### src/rtl/alu_arbiter_if.sv
// Request/response handshakes for two requesters plus the shared ALU operand/result bus.
// Carries no state; timing is set by the arbiter and the ALU attached to it.
// Flow control is valid/ready on each requester's request and response channels.
interface alu_arbiter_if;
    logic       req0_valid;
    logic       req0_ready;
    logic [7:0] req0_a;
    logic [7:0] req0_b;
    logic [3:0] req0_op;
    logic       rsp0_valid;
    logic       rsp0_ready;
    logic [7:0] rsp0_data;
    logic       rsp0_err;

    logic       req1_valid;
    logic       req1_ready;
    logic [7:0] req1_a;
    logic [7:0] req1_b;
    logic [3:0] req1_op;
    logic       rsp1_valid;
    logic       rsp1_ready;
    logic [7:0] rsp1_data;
    logic       rsp1_err;

    logic [7:0] alu_a;
    logic [7:0] alu_b;
    logic [3:0] alu_s;
    logic [7:0] alu_result;
    logic       busy;

    // Arbiter side
    modport slave (
        input  req0_valid, req0_a, req0_b, req0_op, rsp0_ready,
        input  req1_valid, req1_a, req1_b, req1_op, rsp1_ready,
        input  alu_result,
        output req0_ready, rsp0_valid, rsp0_data, rsp0_err,
        output req1_ready, rsp1_valid, rsp1_data, rsp1_err,
        output alu_a, alu_b, alu_s, busy
    );

    // Requesters and ALU side
    modport master (
        output req0_valid, req0_a, req0_b, req0_op, rsp0_ready,
        output req1_valid, req1_a, req1_b, req1_op, rsp1_ready,
        output alu_result,
        input  req0_ready, rsp0_valid, rsp0_data, rsp0_err,
        input  req1_ready, rsp1_valid, rsp1_data, rsp1_err,
        input  alu_a, alu_b, alu_s, busy
    );
endinterface

### src/rtl/alu_arbiter.sv
// Round-robin sharing of one registered ALU between two requesters, one operation at a time.
// Latency: accept to response valid is 3 cycles (supported op) or 1 cycle (unsupported op).
// Backpressure: request ready only in IDLE; RESPOND holds until the granted port takes the result.
module alu_arbiter (
    input  logic         clk,
    input  logic         reset,
    alu_arbiter_if.slave bus
);

    typedef enum logic [1:0] {IDLE, ISSUE, CAPTURE, RESPOND} state_t;

    state_t     state;
    state_t     state_nxt;
    logic       rr;
    logic       gnt_id;
    logic       win;
    logic       any_valid;
    logic       accept;
    logic       win_unsup;
    logic       rdy0;
    logic       rdy1;
    logic [7:0] win_a;
    logic [7:0] win_b;
    logic [3:0] win_op;
    logic [7:0] alu_a_q;
    logic [7:0] alu_b_q;
    logic [3:0] alu_s_q;
    logic [7:0] data_q;
    logic       err_q;

    // Pick the winner: rr breaks ties, a lone requester always wins
    always_comb begin
        any_valid = bus.req0_valid | bus.req1_valid;
        win       = 1'b0;
        if (bus.req0_valid && bus.req1_valid) begin
            win = rr;
        end else if (bus.req1_valid) begin
            win = 1'b1;
        end
        win_a     = win ? bus.req1_a  : bus.req0_a;
        win_b     = win ? bus.req1_b  : bus.req0_b;
        win_op    = win ? bus.req1_op : bus.req0_op;
        // 0010 and 0100..0111 have no ALU function and are answered locally
        win_unsup = (win_op == 4'b0010) || (win_op[3:2] == 2'b01);
    end

    // Next state and request handshake
    always_comb begin
        state_nxt = state;
        accept    = 1'b0;
        rdy0      = 1'b0;
        rdy1      = 1'b0;
        case (state)
            IDLE: begin
                if (any_valid && !reset) begin
                    accept    = 1'b1;
                    rdy0      = ~win;
                    rdy1      = win;
                    state_nxt = win_unsup ? RESPOND : ISSUE;
                end
            end
            ISSUE:   state_nxt = CAPTURE;
            CAPTURE: state_nxt = RESPOND;
            RESPOND: begin
                if (gnt_id ? bus.rsp1_ready : bus.rsp0_ready) begin
                    state_nxt = IDLE;
                end
            end
            default: state_nxt = IDLE;
        endcase
    end

    // State register
    always_ff @(posedge clk) begin
        if (reset) begin
            state <= IDLE;
        end else begin
            state <= state_nxt;
        end
    end

    // Grant bookkeeping, ALU operand registers and response registers
    always_ff @(posedge clk) begin
        if (reset) begin
            rr      <= 1'b0;
            gnt_id  <= 1'b0;
            alu_a_q <= 8'h00;
            alu_b_q <= 8'h00;
            alu_s_q <= 4'h0;
            data_q  <= 8'h00;
            err_q   <= 1'b0;
        end else begin
            if (accept) begin
                gnt_id <= win;
                rr     <= ~win;
                err_q  <= win_unsup;
                if (win_unsup) begin
                    // ALU operands keep their previous value
                    data_q <= 8'h00;
                end else begin
                    alu_a_q <= win_a;
                    alu_b_q <= win_b;
                    alu_s_q <= win_op;
                end
            end
            if (state == CAPTURE) begin
                data_q <= bus.alu_result;
                err_q  <= 1'b0;
            end
        end
    end

    assign bus.req0_ready = rdy0;
    assign bus.req1_ready = rdy1;
    assign bus.rsp0_valid = (state == RESPOND) && !gnt_id;
    assign bus.rsp1_valid = (state == RESPOND) && gnt_id;
    assign bus.rsp0_data  = data_q;
    assign bus.rsp1_data  = data_q;
    assign bus.rsp0_err   = err_q;
    assign bus.rsp1_err   = err_q;
    assign bus.alu_a      = alu_a_q;
    assign bus.alu_b      = alu_b_q;
    assign bus.alu_s      = alu_s_q;
    assign bus.busy       = (state != IDLE);

endmodule
### src/flat_wrapper.sv
// flat-port wrapper written by rule: the top's interface ports become plain ports
module alu_arbiter_flat 
  (clk, reset, bus_req0_valid, bus_req0_a, bus_req0_b, bus_req0_op, bus_rsp0_ready, bus_req1_valid, bus_req1_a, bus_req1_b, bus_req1_op, bus_rsp1_ready, bus_alu_result, bus_req0_ready, bus_rsp0_valid, bus_rsp0_data, bus_rsp0_err, bus_req1_ready, bus_rsp1_valid, bus_rsp1_data, bus_rsp1_err, bus_alu_a, bus_alu_b, bus_alu_s, bus_busy);
  alu_arbiter_if bus_i ();
  input  logic clk;
  input  logic reset;
  input wire logic [$bits(bus_i.req0_valid)-1:0] bus_req0_valid;
  input wire logic [$bits(bus_i.req0_a)-1:0] bus_req0_a;
  input wire logic [$bits(bus_i.req0_b)-1:0] bus_req0_b;
  input wire logic [$bits(bus_i.req0_op)-1:0] bus_req0_op;
  input wire logic [$bits(bus_i.rsp0_ready)-1:0] bus_rsp0_ready;
  input wire logic [$bits(bus_i.req1_valid)-1:0] bus_req1_valid;
  input wire logic [$bits(bus_i.req1_a)-1:0] bus_req1_a;
  input wire logic [$bits(bus_i.req1_b)-1:0] bus_req1_b;
  input wire logic [$bits(bus_i.req1_op)-1:0] bus_req1_op;
  input wire logic [$bits(bus_i.rsp1_ready)-1:0] bus_rsp1_ready;
  input wire logic [$bits(bus_i.alu_result)-1:0] bus_alu_result;
  output wire logic [$bits(bus_i.req0_ready)-1:0] bus_req0_ready;
  output wire logic [$bits(bus_i.rsp0_valid)-1:0] bus_rsp0_valid;
  output wire logic [$bits(bus_i.rsp0_data)-1:0] bus_rsp0_data;
  output wire logic [$bits(bus_i.rsp0_err)-1:0] bus_rsp0_err;
  output wire logic [$bits(bus_i.req1_ready)-1:0] bus_req1_ready;
  output wire logic [$bits(bus_i.rsp1_valid)-1:0] bus_rsp1_valid;
  output wire logic [$bits(bus_i.rsp1_data)-1:0] bus_rsp1_data;
  output wire logic [$bits(bus_i.rsp1_err)-1:0] bus_rsp1_err;
  output wire logic [$bits(bus_i.alu_a)-1:0] bus_alu_a;
  output wire logic [$bits(bus_i.alu_b)-1:0] bus_alu_b;
  output wire logic [$bits(bus_i.alu_s)-1:0] bus_alu_s;
  output wire logic [$bits(bus_i.busy)-1:0] bus_busy;
  assign bus_i.req0_valid = bus_req0_valid;
  assign bus_i.req0_a = bus_req0_a;
  assign bus_i.req0_b = bus_req0_b;
  assign bus_i.req0_op = bus_req0_op;
  assign bus_i.rsp0_ready = bus_rsp0_ready;
  assign bus_i.req1_valid = bus_req1_valid;
  assign bus_i.req1_a = bus_req1_a;
  assign bus_i.req1_b = bus_req1_b;
  assign bus_i.req1_op = bus_req1_op;
  assign bus_i.rsp1_ready = bus_rsp1_ready;
  assign bus_i.alu_result = bus_alu_result;
  assign bus_req0_ready = bus_i.req0_ready;
  assign bus_rsp0_valid = bus_i.rsp0_valid;
  assign bus_rsp0_data = bus_i.rsp0_data;
  assign bus_rsp0_err = bus_i.rsp0_err;
  assign bus_req1_ready = bus_i.req1_ready;
  assign bus_rsp1_valid = bus_i.rsp1_valid;
  assign bus_rsp1_data = bus_i.rsp1_data;
  assign bus_rsp1_err = bus_i.rsp1_err;
  assign bus_alu_a = bus_i.alu_a;
  assign bus_alu_b = bus_i.alu_b;
  assign bus_alu_s = bus_i.alu_s;
  assign bus_busy = bus_i.busy;
  alu_arbiter u_core (.clk(clk), .reset(reset), .bus(bus_i));
endmodule
### config.mk
export PLATFORM = ihp-sg13g2
export DESIGN_NAME = alu_arbiter_flat
export DESIGN_NICKNAME = d
export VERILOG_FILES = /design/src/rtl/alu_arbiter_if.sv /design/src/rtl/alu_arbiter.sv /design/src/flat_wrapper.sv
export SDC_FILE = /design/constraint.sdc
export NUM_CORES = 1
export LEC_CHECK = 0
export BUFFER_PORTS_ARGS = -buffer_cell sg13g2_buf_1
export CAP_MARGIN = 25
export CORE_MARGIN = 17
export CORE_UTILIZATION = 45
export CTS_CLUSTER_DIAMETER = 60
export DETAILED_ROUTE_END_ITERATION = 12
export PLACE_DENSITY = 0.89
export SYNTH_ARGS = -nofsm -noshare
export SYNTH_HDL_FRONTEND = slang
export SYNTH_SLANG_ARGS = --single-unit
### constraint.sdc
create_clock -name clk -period 1.2 [get_ports clk]
set_input_delay 0.18 -clock clk [delete_from_list [all_inputs] [get_ports clk]]
set_output_delay 0.18 -clock clk [all_outputs]
set_load 0.02 [all_outputs]
Word-level counts from Yosys, hierarchy flattened
Index checks and enable logic that the tools add are counted.
{ "word_totals": {"ff_bits": 33, "in_bits": 54, "output_inout_bits": 43, "elab_cells": 52} }
{ "classes": {"eq_ne": 7, "n_mux": 19, "n_bitwise": 3, "n_reduce_logical": 15} }
{ "op_table": {"columns": ["cell", "count"], "rows": [
  ["$mux 8", 5],
  ["$mux 1", 9],
  ["$pmux 2 s4", 1],
  ["$mux 2", 3],
  ["$reduce_and 2->1", 3],
  ["$reduce_bool 2->1", 3],
  ["$eq 2x1->1 const B", 2],
  ["$eq 2x2->1 const B", 2],
  ["$eq 4x2->1 const B", 1],
  ["$logic_and 1x1->1", 4],
  ["$mux 4", 1],
  ["$ne 2x1->1 const B", 2],
  ["$logic_not 1->1", 2],
  ["$logic_not 2->1", 1],
  ["$not 1->1", 2],
  ["$reduce_or 2->1", 1],
  ["$logic_or 1x1->1", 1],
  ["$or 1x1->1", 1]
]} }

Depth between registers and ports, before layout
Gate-level depths: netlist (run 1).
{ "depth": {"ltp_word": 8, "mapped_depth": 7} }

Worst setup path after synthesis (run 1)
No wires, ideal clock.
{ "synth_path": {"path_kind": "register -> register", "from": "register u_core.state[1]", "to": "register u_core.alu_a_q[0] (netlist: u_core.bus.alu_a[0])", "setup_time_ns": 0.122, "arrival_ns": 0.983, "setup_slack_ns": 0.095, "stages_incl_launch_ff": 7, "path_buffers": 2, "period_less_slack_ns": 1.105, "cell_sequence": "dfrbpq_1 > or2_1 > or3_1 > nor2_2 > buf_8 > buf_16 > mux2_1"} }
{ "synth_via": {"elab_chain_cells": 3} }
{ "synth_lines": {"columns": ["item", "line", "text"], "rows": [
  ["from (decl)", "alu_arbiter.sv:12", "state_t state;"],
  ["from (signal assigned)", "alu_arbiter.sv:78", "state <= state_nxt;"],
  ["$logic_not 2->1", "alu_arbiter.sv:53", "case (state)"],
  ["$mux 1", "alu_arbiter.sv:53", null],
  ["$reduce_and 2->1 (no line)", null, null],
  ["to (signal assigned)", "alu_arbiter.sv:101", "alu_a_q <= win_a;"],
  ["to (decl)", "alu_arbiter.sv:25", "logic [7:0] alu_a_q;"]
]} }
Every way passes these cells.
A chain may end at the register's enable or synchronous reset.

Worst setup path in the final report (run 1)
{ "layout_path": {"from": "register u_core.state[1]", "to": "register u_core.alu_b_q[0] (netlist: u_core.bus.alu_b[0])"} }
{ "layout_via": {"elab_chain_cells": 3} }
{ "layout_lines": {"columns": ["item", "line", "text"], "rows": [
  ["$logic_not 2->1", "alu_arbiter.sv:53", null],
  ["$mux 1", "alu_arbiter.sv:53", null],
  ["$reduce_and 2->1 (no line)", null, null],
  ["to (signal assigned)", "alu_arbiter.sv:102", "alu_b_q <= win_b;"],
  ["to (decl)", "alu_arbiter.sv:26", "logic [7:0] alu_b_q;"]
]} }
Every way passes these cells.

==> run summary, run 1 <==
status - completed
CTS tree - done
I/O Pins - 97
all-layer global routing usage - 7.096%
Final period util - 99.03%
Clock H-tree levels - 3
DRC violations left - 0
non-filler cells in the finished layout - 322
CP required - 1310 ps
Min-Delay Path Class - primary input to register
Critical Path Stages - 6
Area Growth Syn to Fin - 34.44%
Syn Area/Cell - 18.99 µm²
final hold vios - 0
die footprint - 14,390 µm²
clock-pin slew on the worst setup and hold paths - 40 ps
drt wl/cell - 22.51 µm
Worst Tran Pin Value - 280.1 ps
final worst setup slack - 11.68 ps
DIE WIDTH - 119.9 µm
Clock Skew - 4.743 ps
Yosys cell types - 28
post-DP HPWL - 6.078 mm
Placement Setup Slack - -32.29 ps
reg2reg end - u_core.bus.alu_b[0]
vias in the first global route - 1,652
register bit total from synthesis - 33
max-fanout violation count - 0
CP cell instances - or2_1, or3_1, buf_2, nor2_2, buf_8, mux2_1
Seq/Total Area, Yosys - 48.64%
global route overflow - 0
row cnt - 22
critical path startpoint - u_core.state[1]
via count - 1,544
vias per cell - 4.795
Max Buffers Root-to-Sink - 2
Slew Limit Headroom - 88.83%
CP startpoint kind - register
CP peak stage delay - 200 ps
Max-Cap Viols - 0
clock root cell - buf_4
Die Height - 119.9 µm
critical path class - register to register
FF-to-FF setup slack - 10 ps
core footprint - 7105 µm²
slowest CP cell - dfrbpq_2
max-slew violations - 0
clock sink count - 33
commonest non-fill, non-tap cell in the layout - buf_1
delay-heaviest family, CP - simple AND/OR/NAND/NOR gates
leakage power - 185.7 nW
largest net degree at the start of global routing - 9
# setup viols final - 0
Design Power - 2.679 mW
fmax - 841.5 MHz
Synth Cell Area - 3324 µm²
Ant. Diodes - 0
cts hold-fix bufs - 0
endpoint type of the worst setup path - register
Final nets - 371
Initial Util - 46.78%
most frequent cells in the layout - buf_1, mux2_1, tiehi, dfrbpq_1, nor2b_1
worst reg2reg path startpoint - u_core.state[1]
first-pass GRT wire length - 10.84 mm
RD Place Congestion - 0.5440
tap cell count - 0
antenna-violating nets left - 0
Max FO, Critical Path - 8
maximum vdd ir drop - 4.373 mV
Final min period - 1188 ps
pwr dens - 599.4 nW/µm²
number of buffers added on ports - 96
share of cells above drive strength 1 - 9.006%
Buf+Inv Stages, Crit Path - 2
DR iter-0 viols - 67
RSZ-0062 raised after global routing - true
Reg2Reg Depth - 6
WP data arrival - 1300 ps
final WL - 7.249 mm
crit path capture - u_core.bus.alu_b[0]
drt pass-1 iters - 5
initial antenna violation count - 0
Mapped Cells - 175
placed insts - 300
YS warnings - 1
clock latency on the worst-skew pair - 230 ps
clock buffer count from CTS - 9
[worst min path at each step]
stage | start | cells past startpoint | slack, ps | endpoint
5_1_grt | bus_alu_result[3] | 3 | 160 | u_core.bus.rsp0_data[3]
3_5_place_dp | u_core.bus.alu_s[2] | 2 | 290 | u_core.bus.alu_s[2]
3_3_place_gp | u_core.bus.alu_s[2] | 2 | 280 | u_core.bus.alu_s[2]
4_1_cts | bus_alu_result[1] | 3 | 160 | u_core.bus.rsp0_data[1]
2_1_floorplan | u_core.rr | 2 | 300 | u_core.rr
6_report | bus_alu_result[3] | 3 | 170 | u_core.bus.rsp0_data[3]
[cells by family (layout without fill, tap and decap cells)]
kind of cell / count (synthesis) / in the layout / share of synthesized area (%)
compound gates: 18 / 18 / 6.384
flops: 33 / 33 / 48.64
simple gates: 60 / 60 / 17.03
other cells: 1 / 33 / 0.2183
buf+inv: 24 / 139 / 6.441
mux: 39 / 39 / 21.29
[metal layers]
layer | wire (µm) | GRT usage (%) | up-vias | part of all wire [%]
Metal3 | 3126 | 10.27 | 31 | 43
Metal2 | 3977 | 19.20 | 645 | 55
Metal5 | 0 | 0 | - | 0
Metal1 | - | - | 868 | -
Metal4 | 144 | 0 | 0 | 2.0
[Yosys cell counts]
library cell	n	area (µm²)
mux2_1	39	707.6
nor2_2	1	10.89
buf_8	1	23.59
inv_1	8	43.55
nand2_1	5	36.29
a21oi_1	4	36.29
tiehi	1	7.258
nor3_2	1	16.33
and2_1	10	90.72
or3_1	1	12.70
a22oi_1	2	21.70
nor4_1	1	10.89
nor2_1	7	50.80
a21o_1	8	101.6
a221oi_1	1	14.52
buf_16	1	45.36
o21ai_1	1	9.072
a21oi_2	2	29.03
and3_1	2	25.40
nand2b_2	1	14.52
or2_1	2	18.14
buf_1	14	101.6
nor2b_1	20	181.4
nor2b_2	1	12.70
nor4_2	1	21.77
dfrbpq_1	33	1617
nor3_1	6	54.43
nand2b_1	1	9.072
[cell type report]
cell class,count,area [µm²]
fillers,383,2636
flip-flops and latches,33,1620
multi-input cells,117,1490
repair buffers,115,907.2
tie cells,33,239.5
clock buffers,9,130.6
inverters,8,43.55
clock inverters,7,38.10
[repair_timing]
action,4_1_cts,5_1_grt
setup endpoints to repair,2,28
setup buffers,3,3
pin swaps,3,4
gates resized for setup,3,4
[state kept, by name (all words and copies together), names as in the netlist]
| name | cells |
|---|---|
| u_core.bus.alu_a | 8 |
| u_core.bus.alu_b | 8 |
| u_core.bus.rsp0_data | 8 |
| u_core.bus.alu_s | 4 |
| u_core.state | 2 |
| u_core.bus.rsp0_err | 1 |
| u_core.gnt_id | 1 |
| u_core.rr | 1 |
[through the flow]
step	hold WS, ps	utilization (%)	TNS, ps	instance area, µm²
3_5_place_dp	292.6	59.40	-422.4	4220
5_1_grt	156.0	62.90	-339.3	4469
4_1_cts	163.1	62.26	0	4424
2_1_floorplan	301.7	-	0	3556
3_3_place_gp	285.0	59.40	0	4220
6_report	169.3	62.90	0	4469
[power by group]
group	total [mW]	internal [mW]	switching (mW)
registers	1.64	1.61	0.0321
logic	0.467	0.231	0.236
clock network	0.570	0.292	0.278
[worst register-to-register path: cells and delay by family, from the launching register on]
family	cells	stage delay, ps
buf+inv	2	230
flops	1	200
simple gates	3	470
mux	1	170
Note: power is estimated with default switching activity, not from simulation.
==> run 2: changes to the inputs <==
--- a/config.mk
+++ b/config.mk
@@ -5,13 +5,13 @@
 export SDC_FILE = /design/constraint.sdc
 export NUM_CORES = 1
 export LEC_CHECK = 0
-export BUFFER_PORTS_ARGS = -buffer_cell sg13g2_buf_1
 export CAP_MARGIN = 25
 export CORE_MARGIN = 17
 export CORE_UTILIZATION = 45
 export CTS_CLUSTER_DIAMETER = 60
 export DETAILED_ROUTE_END_ITERATION = 12
-export PLACE_DENSITY = 0.89
+export DONT_BUFFER_PORTS = 1
+export PLACE_DENSITY = 0.74
 export SYNTH_ARGS = -nofsm -noshare
 export SYNTH_HDL_FRONTEND = slang
 export SYNTH_SLANG_ARGS = --single-unit
==> constraint.sdc (replaced) <==
create_clock -name clk -period 1.2 [get_ports clk]
set_input_delay 0.18 -clock clk [delete_from_list [all_inputs] [get_ports clk]]
set_output_delay 0.18 -clock clk [all_outputs]
set_load 0.005 [all_outputs]
==> run 2 against run 1 <==
  * Total power fell by 6.2%
  * Utilization is 9.8 points lower
  * Die area unchanged
  * Register-to-register slack about the same
  * Clock power shrank 1%
  * Maximum frequency up 1.2%
  * Wire length is 10% lower
  * Flip-flop and latch count is the same
  * Sequential power barely moved
  * Worst setup slack improved by 14 ps
  * Sequential share of layout area increased by 6.7 points
  * Largest cell class unchanged
==> run summary, run 2 (synthesis results as in run 1) <==
status - completed
commonest non-fill, non-tap cell in the layout - mux2_1
Sequential Power Share - 66.0% (+4.7 points)
fmax - 851.8 MHz (+1.2%)
worst reg2reg path startpoint - u_core.state[1]
drt pass-1 iters - 3 (-2)
global route overflow - 0 (unchanged)
Net Sw Frac - 17.38% (-3.0 points)
antenna-violating nets left - 0 (unchanged)
number of buffers added on ports - 0 (-100%)
wire length on Metal2 - 3.681 mm (-7.4%)
vias in the first global route - 1,229 (-26%)
Clock Skew - 5.079 ps (+0.3359 ps)
clock root cell - buf_4
CTS tree - done
most frequent cells in the layout - mux2_1, tiehi, dfrbpq_1, nor2b_1, inv_1
Placement Setup Slack - 25.75 ps (+58.03 ps)
final hold vios - 0 (unchanged)
Core Util, Final - 53.14% (-9.8 points)
TNS Setup - 0 ps (unchanged)
min-delay src - reset
clock sink count - 33 (unchanged)
critical path class - register to register
largest net degree at the start of global routing - 29 (+20)
drt wl/cell - 29.39 µm (+31%)
Int Power - 2.077 mW (-2.6%)
clock buffer count from CTS - 9 (unchanged)
Clock H-tree levels - 3 (unchanged)
WP data arrival - 1280 ps (-20 ps)
Initial Util - 46.78% (unchanged)
Gate power share - 11.6% (-5.8 points)
Reg2Reg Depth - 6 (unchanged)
pwr dens - 665.8 nW/µm² (+11%)
Metal3 Wirelength - 2.808 mm (-10%)
clock share of power - 22.4% (+1.1 points)
Slew Limit Headroom - 88.84% (about the same)
core footprint - 7105 µm² (unchanged)
final WL - 6.524 mm (-10%)
row cnt - 22 (unchanged)
die footprint - 14,390 µm² (unchanged)
I/O Pins - 97 (unchanged)
CP startpoint kind - register
share of cells above drive strength 1 - 12.16% (+3.2 points)
Min-Delay Path Class - primary input to register
max-slew violations - 0 (unchanged)
maximum vdd ir drop - 3.062 mV (-30%)
clock latency on the worst-skew pair - 220 ps (about the same)
Worst Tran Pin Value - 279.8 ps (-0.2751 ps)
Final period util - 97.83% (-1.2 points)
wire length on Metal4 - 34 µm (-76%)
max-fanout violation count - 0 (unchanged)
DIE WIDTH - 119.9 µm (unchanged)
via count - 1,201 (-22%)
placed insts - 200 (-33%)
Ant. Diodes - 0 (unchanged)
Final nets - 271 (-27%)
hold path depth - 1 (-2)
initial antenna violation count - 0 (unchanged)
vias per cell - 5.410 (+13%)
CP required - 1300 ps (about the same)
Die Height - 119.9 µm (unchanged)
final worst setup slack - 26.03 ps (+14.35 ps)
RD Place Congestion - 0.5328 (-2.1%)
critical path startpoint - u_core.state[1]
Area Growth Syn to Fin - 13.59%
tap cell count - 0 (unchanged)
DRC violations left - 0 (unchanged)
Max Buffers Root-to-Sink - 2 (unchanged)
non-filler cells in the finished layout - 222 (-31%)
endpoint type of the worst setup path - register
leakage power - 227.3 nW (+22%)
RSZ-0062 raised after global routing - true
Final min period - 1174 ps (-14.35 ps)
first-pass GRT wire length - 8.985 mm (-17%)
post-DP HPWL - 5.201 mm (-14%)
Max FO, Critical Path - 8 (unchanged)
P_sw - 0.4369 mW (-20%)
# setup viols final - 0 (unchanged)
DR iter-0 viols - 47 (-30%)
clock-pin slew on the worst setup and hold paths - 40 ps (about the same)
all-layer global routing usage - 6.153% (-0.94 points)
Max-Cap Viols - 0 (unchanged)
==> run 2: cell types whose count changed in the layout (fill, tap and decap cells not counted) <==
cell	delta
or2_2	+1
dlygate4sd3_1	+2
buf_8	+2
buf_2	-3
buf_4	-2
buf_1	-99
or2_1	-1
==> run 2: what timing repair did <==
action | 4_1_cts | 5_1_grt
pin swaps | 2 | 8
endpoints found under the hold margin | 0 | 1
setup buffers | 0 | 4
hold buffers | 0 | 2
gates resized for setup | 3 | 5
endpoints found under the setup margin | 1 | 15
==> run 2: final timing paths <==
kind	endpoint	slack, ps
setup / recovery	u_core.bus.alu_b[6]	30
hold / removal	u_core.state[1]	10
setup reg to reg	u_core.bus.alu_b[6]	30
hold reg to reg	u_core.rr	330
==> run 2: critical path: stages (launching register included) <==
cell	delay, ps
dfrbpq_2	200
or2_2	170
or3_1	190
buf_1	90
nor2_2	110
buf_8	120
mux2_1	160
==> run 2: layout make-up <==
| type | instances | area [µm²] |
|---|---|---|
| Clock inverter | 7 | 38.10 |
| Timing Repair Buffer | 15 | 212.3 |
| Fill cell | 396 | 3329 |
| Sequential cell | 33 | 1620 |
| Clock buffer | 9 | 130.6 |
| Multi-Input combinational cell | 117 | 1491 |
| Inverter | 8 | 43.55 |
| Tie cell | 33 | 239.5 |
==> run 2: per-layer routing <==
metal / track usage (%) / part of all wire [%] / vias to the layer above
Metal1: - / - / 665
Metal2: 15.98 / 56 / 526
Metal3: 9.414 / 43 / 10
Metal4: 0 / 0.52 / 0
Metal5: 0 / 0 / -
==> run 2: power by group through the flow <==
stage / clock network (mW) / logic, mW / registers (mW)
CTS: 0.585 / 0.275 / 1.66
global placement: 0 / 0.264 / 1.68
detailed placement: 0 / 0.271 / 1.68
floorplan: 0 / 0.246 / 1.65
finish: 0.563 / 0.291 / 1.66
global route: 0.627 / 0.317 / 1.67
==> run 2: stage by stage <==
stage          hold WS, ps  total power, mW  area [µm²]
6_report             12.88            2.514        3776
5_1_grt             -5.148            2.614        3776
4_1_cts              13.36            2.522        3692
3_5_place_dp         259.5            1.950        3516
3_3_place_gp         256.2            1.941        3516
2_1_floorplan        277.9            1.900        3556
==> run 3: changes to the inputs <==
--- a/config.mk
+++ b/config.mk
@@ -6,12 +6,14 @@
 export NUM_CORES = 1
 export LEC_CHECK = 0
 export CAP_MARGIN = 25
+export CELL_PAD_IN_SITES_DETAIL_PLACEMENT = 1
+export CELL_PAD_IN_SITES_GLOBAL_PLACEMENT = 1
 export CORE_MARGIN = 17
-export CORE_UTILIZATION = 45
+export CORE_UTILIZATION = 48
 export CTS_CLUSTER_DIAMETER = 60
 export DETAILED_ROUTE_END_ITERATION = 12
 export DONT_BUFFER_PORTS = 1
-export PLACE_DENSITY = 0.74
+export PLACE_DENSITY = 0.93
 export SYNTH_ARGS = -nofsm -noshare
 export SYNTH_HDL_FRONTEND = slang
 export SYNTH_SLANG_ARGS = --single-unit
==> run 3 against run 2 <==
  * The flow now finishes with violations (setup timing)
  * Worst setup slack lost 63 ps
  * Largest power group unchanged
  * Highest routed layer unchanged
  * Critical endpoint is now u_core.bus.alu_b[5]
  * Sequential share of layout area shrank 0.24 points
  * Via count grew 8.1%
  * Register-to-register slack lost 60 ps
  * Sequential power is essentially flat
  * Utilization grew 4.9 points
  * Count of clock-buffer cells in the layout is the same
  * Clock skew shrank 1.8 ps
  * Cell count grew 2.3%
  * Global-route usage grew 1.2 points
  * Flip-flop and latch count is the same
  * Critical path depth is the same
==> run summary, run 3 (synthesis results as in run 1) <==
number of buffers added on ports - 0 (unchanged)
CP required - 1300 ps (about the same)
Reg2Reg Depth - 6 (unchanged)
max-fanout violation count - 0 (unchanged)
commonest non-fill, non-tap cell in the layout - mux2_1
TNS Setup - -700.5 ps (-700.5 ps)
share of cells above drive strength 1 - 13.22% (+1.1 points)
via count - 1,298 (+8.1%)
Max-Cap Viols - 0 (unchanged)
pwr dens - 666.7 nW/µm² (+0.13%)
all-layer global routing usage - 7.323% (+1.2 points)
Die Height - 117.2 µm (-2.3%)
Final period util - 103.1% (+5.3 points)
largest net degree at the start of global routing - 29 (unchanged)
Final min period - 1237 ps (+63.04 ps)
hold path depth - 1 (unchanged)
Max FO, Critical Path - 8 (unchanged)
RD Place Congestion - 0.5574 (+4.6%)
core footprint - 6554 µm² (-7.8%)
die footprint - 13,740 µm² (-4.5%)
reg2reg end - u_core.bus.alu_b[5]
tap cell count - 0 (unchanged)
WP data arrival - 1340 ps (+60 ps)
delay-heaviest family, CP - simple AND/OR/NAND/NOR gates
leakage power - 166.6 nW (-27%)
violated checks - setup timing
status - finished, violations left
Area Growth Syn to Fin - 14.36%
clock-pin slew on the worst setup and hold paths - 40 ps (about the same)
FF-to-FF setup slack - -40 ps (-60 ps)
final WL - 7.323 mm (+12%)
most frequent cells in the layout - mux2_1, tiehi, dfrbpq_1, nor2b_1, inv_1
worst reg2reg path startpoint - u_core.rr
DIE WIDTH - 117.2 µm (-2.3%)
endpoint type of the worst setup path - register
Slew Limit Headroom - 87.09% (-1.8 points)
final instance area - 3801 µm² (+0.67%)
placed insts - 201 (+0.50%)
drt wl/cell - 32.26 µm (+9.8%)
fmax - 808.4 MHz (-5.1%)
non-filler cells in the finished layout - 227 (+2.3%)
DRC violations left - 0 (unchanged)
Worst Hold Path EP - u_core.state[0]
vias in the first global route - 1,373 (+12%)
Clock Skew - 3.281 ps (-1.797 ps)
vias per cell - 5.718 (+5.7%)
antenna-violating nets left - 0 (unchanged)
Fillers - 431 (+8.8%)
critical path class - register to register
clock latency on the worst-skew pair - 220 ps (about the same)
min-delay src - reset
row cnt - 21 (-4.5%)
Ant. Diodes - 0 (unchanged)
drt pass-1 iters - 4 (+1)
Max Buffers Root-to-Sink - 2 (unchanged)
final hold vios - 0 (unchanged)
# setup viols final - 26 (+26)
DR iter-0 viols - 77 (+64%)
Buf+Inv Stages, Crit Path - 1 (-1)
maximum vdd ir drop - 4.486 mV (+46%)
Final nets - 276 (+1.8%)
global route overflow - 0 (unchanged)
first-pass GRT wire length - 10.58 mm (+18%)
Min-Delay Path Class - primary input to register
post-DP HPWL - 5.887 mm (+13%)
clock root cell - buf_4
Post-Place Cell Area - 3525 µm² (+0.26%)
CTS tree - done
max-slew violations - 0 (unchanged)
clock buffer count from CTS - 9 (unchanged)
final worst setup slack - -37.01 ps (-63.04 ps)
I/O Pins - 97 (unchanged)
CP startpoint kind - register
Clock H-tree levels - 3 (unchanged)
initial antenna violation count - 0 (unchanged)
Worst Tran Pin Value - 323.7 ps (+43.96 ps)
Initial Util - 50.72% (+3.9 points)
CP cell instances - nand2b_2, a221oi_1, nor4_2, nor2_2, buf_8, mux2_1
CP peak stage delay - 250 ps (+50 ps)
clock sink count - 33 (unchanged)
RSZ-0062 raised after global routing - true
cts hold-fix bufs - 0 (unchanged)
slowest CP cell - a221oi_1
run 3: cell types whose count changed in the layout (fill, tap and decap cells not counted), sizes merged:
cell | previous run | this run
buf | 22 | 29
dlygate4sd3 | 2 | 0
run 3: timing repair:
item	CTS	global route
cloned	0	0
pin swaps	1	14
gates resized for setup	5	5
endpoints found under the hold margin	0	0
endpoints found under the setup margin	5	30
setup buffers	2	8
run 3: per-layer routing:
layer / track usage, % / routed length [µm]
Metal3: 10.47 / 3018
Metal2: 20.08 / 4206
Metal4: 0 / 98
Metal5: 0 / 0
run 3: worst max path at each step:
stage                    from                       to  slack [ps]  cells past startpoint
floorplan           u_core.rr      u_core.bus.alu_a[0]         120                      7
global placement    u_core.rr  u_core.bus.rsp0_data[5]         120                      6
detailed placement  u_core.rr  u_core.bus.rsp0_data[2]          10                      6
CTS                 u_core.rr  u_core.bus.rsp0_data[2]         0.3                      6
global route        u_core.rr  u_core.bus.rsp0_data[2]        -100                      6
finish              u_core.rr      u_core.bus.alu_b[5]         -40                      6
run 3: report_power, final:
part           internal [mW]  total, mW  switching, mW
Clock                  0.292      0.564          0.272
Combinational          0.182      0.313          0.131
Sequential              1.61       1.66         0.0460
run 3: final cells by class:
cell class,instances,area (µm²),area share (%)
sequential,33,1622,42.67
multi-input combinational,117,1493,39.28
tie,33,239.5,6.301
timing repair buffer,20,234.1,6.158
clock buffer,9,130.6,3.437
inverter,8,43.55,1.146
clock inverter,7,38.10,1.002
run 3: through the flow:
stage          hold WS, ps  power [mW]  util (%)  worst slack [ps]
6_report             16.55       2.534     58.00            -37.01
5_1_grt              10.83       2.633     58.00            -100.3
4_1_cts              30.58       2.525     56.78            0.3274
3_5_place_dp         264.2       1.958     53.79             13.32
3_3_place_gp         257.4       1.939     53.79             120.4
2_1_floorplan        277.9       1.900         -             116.6
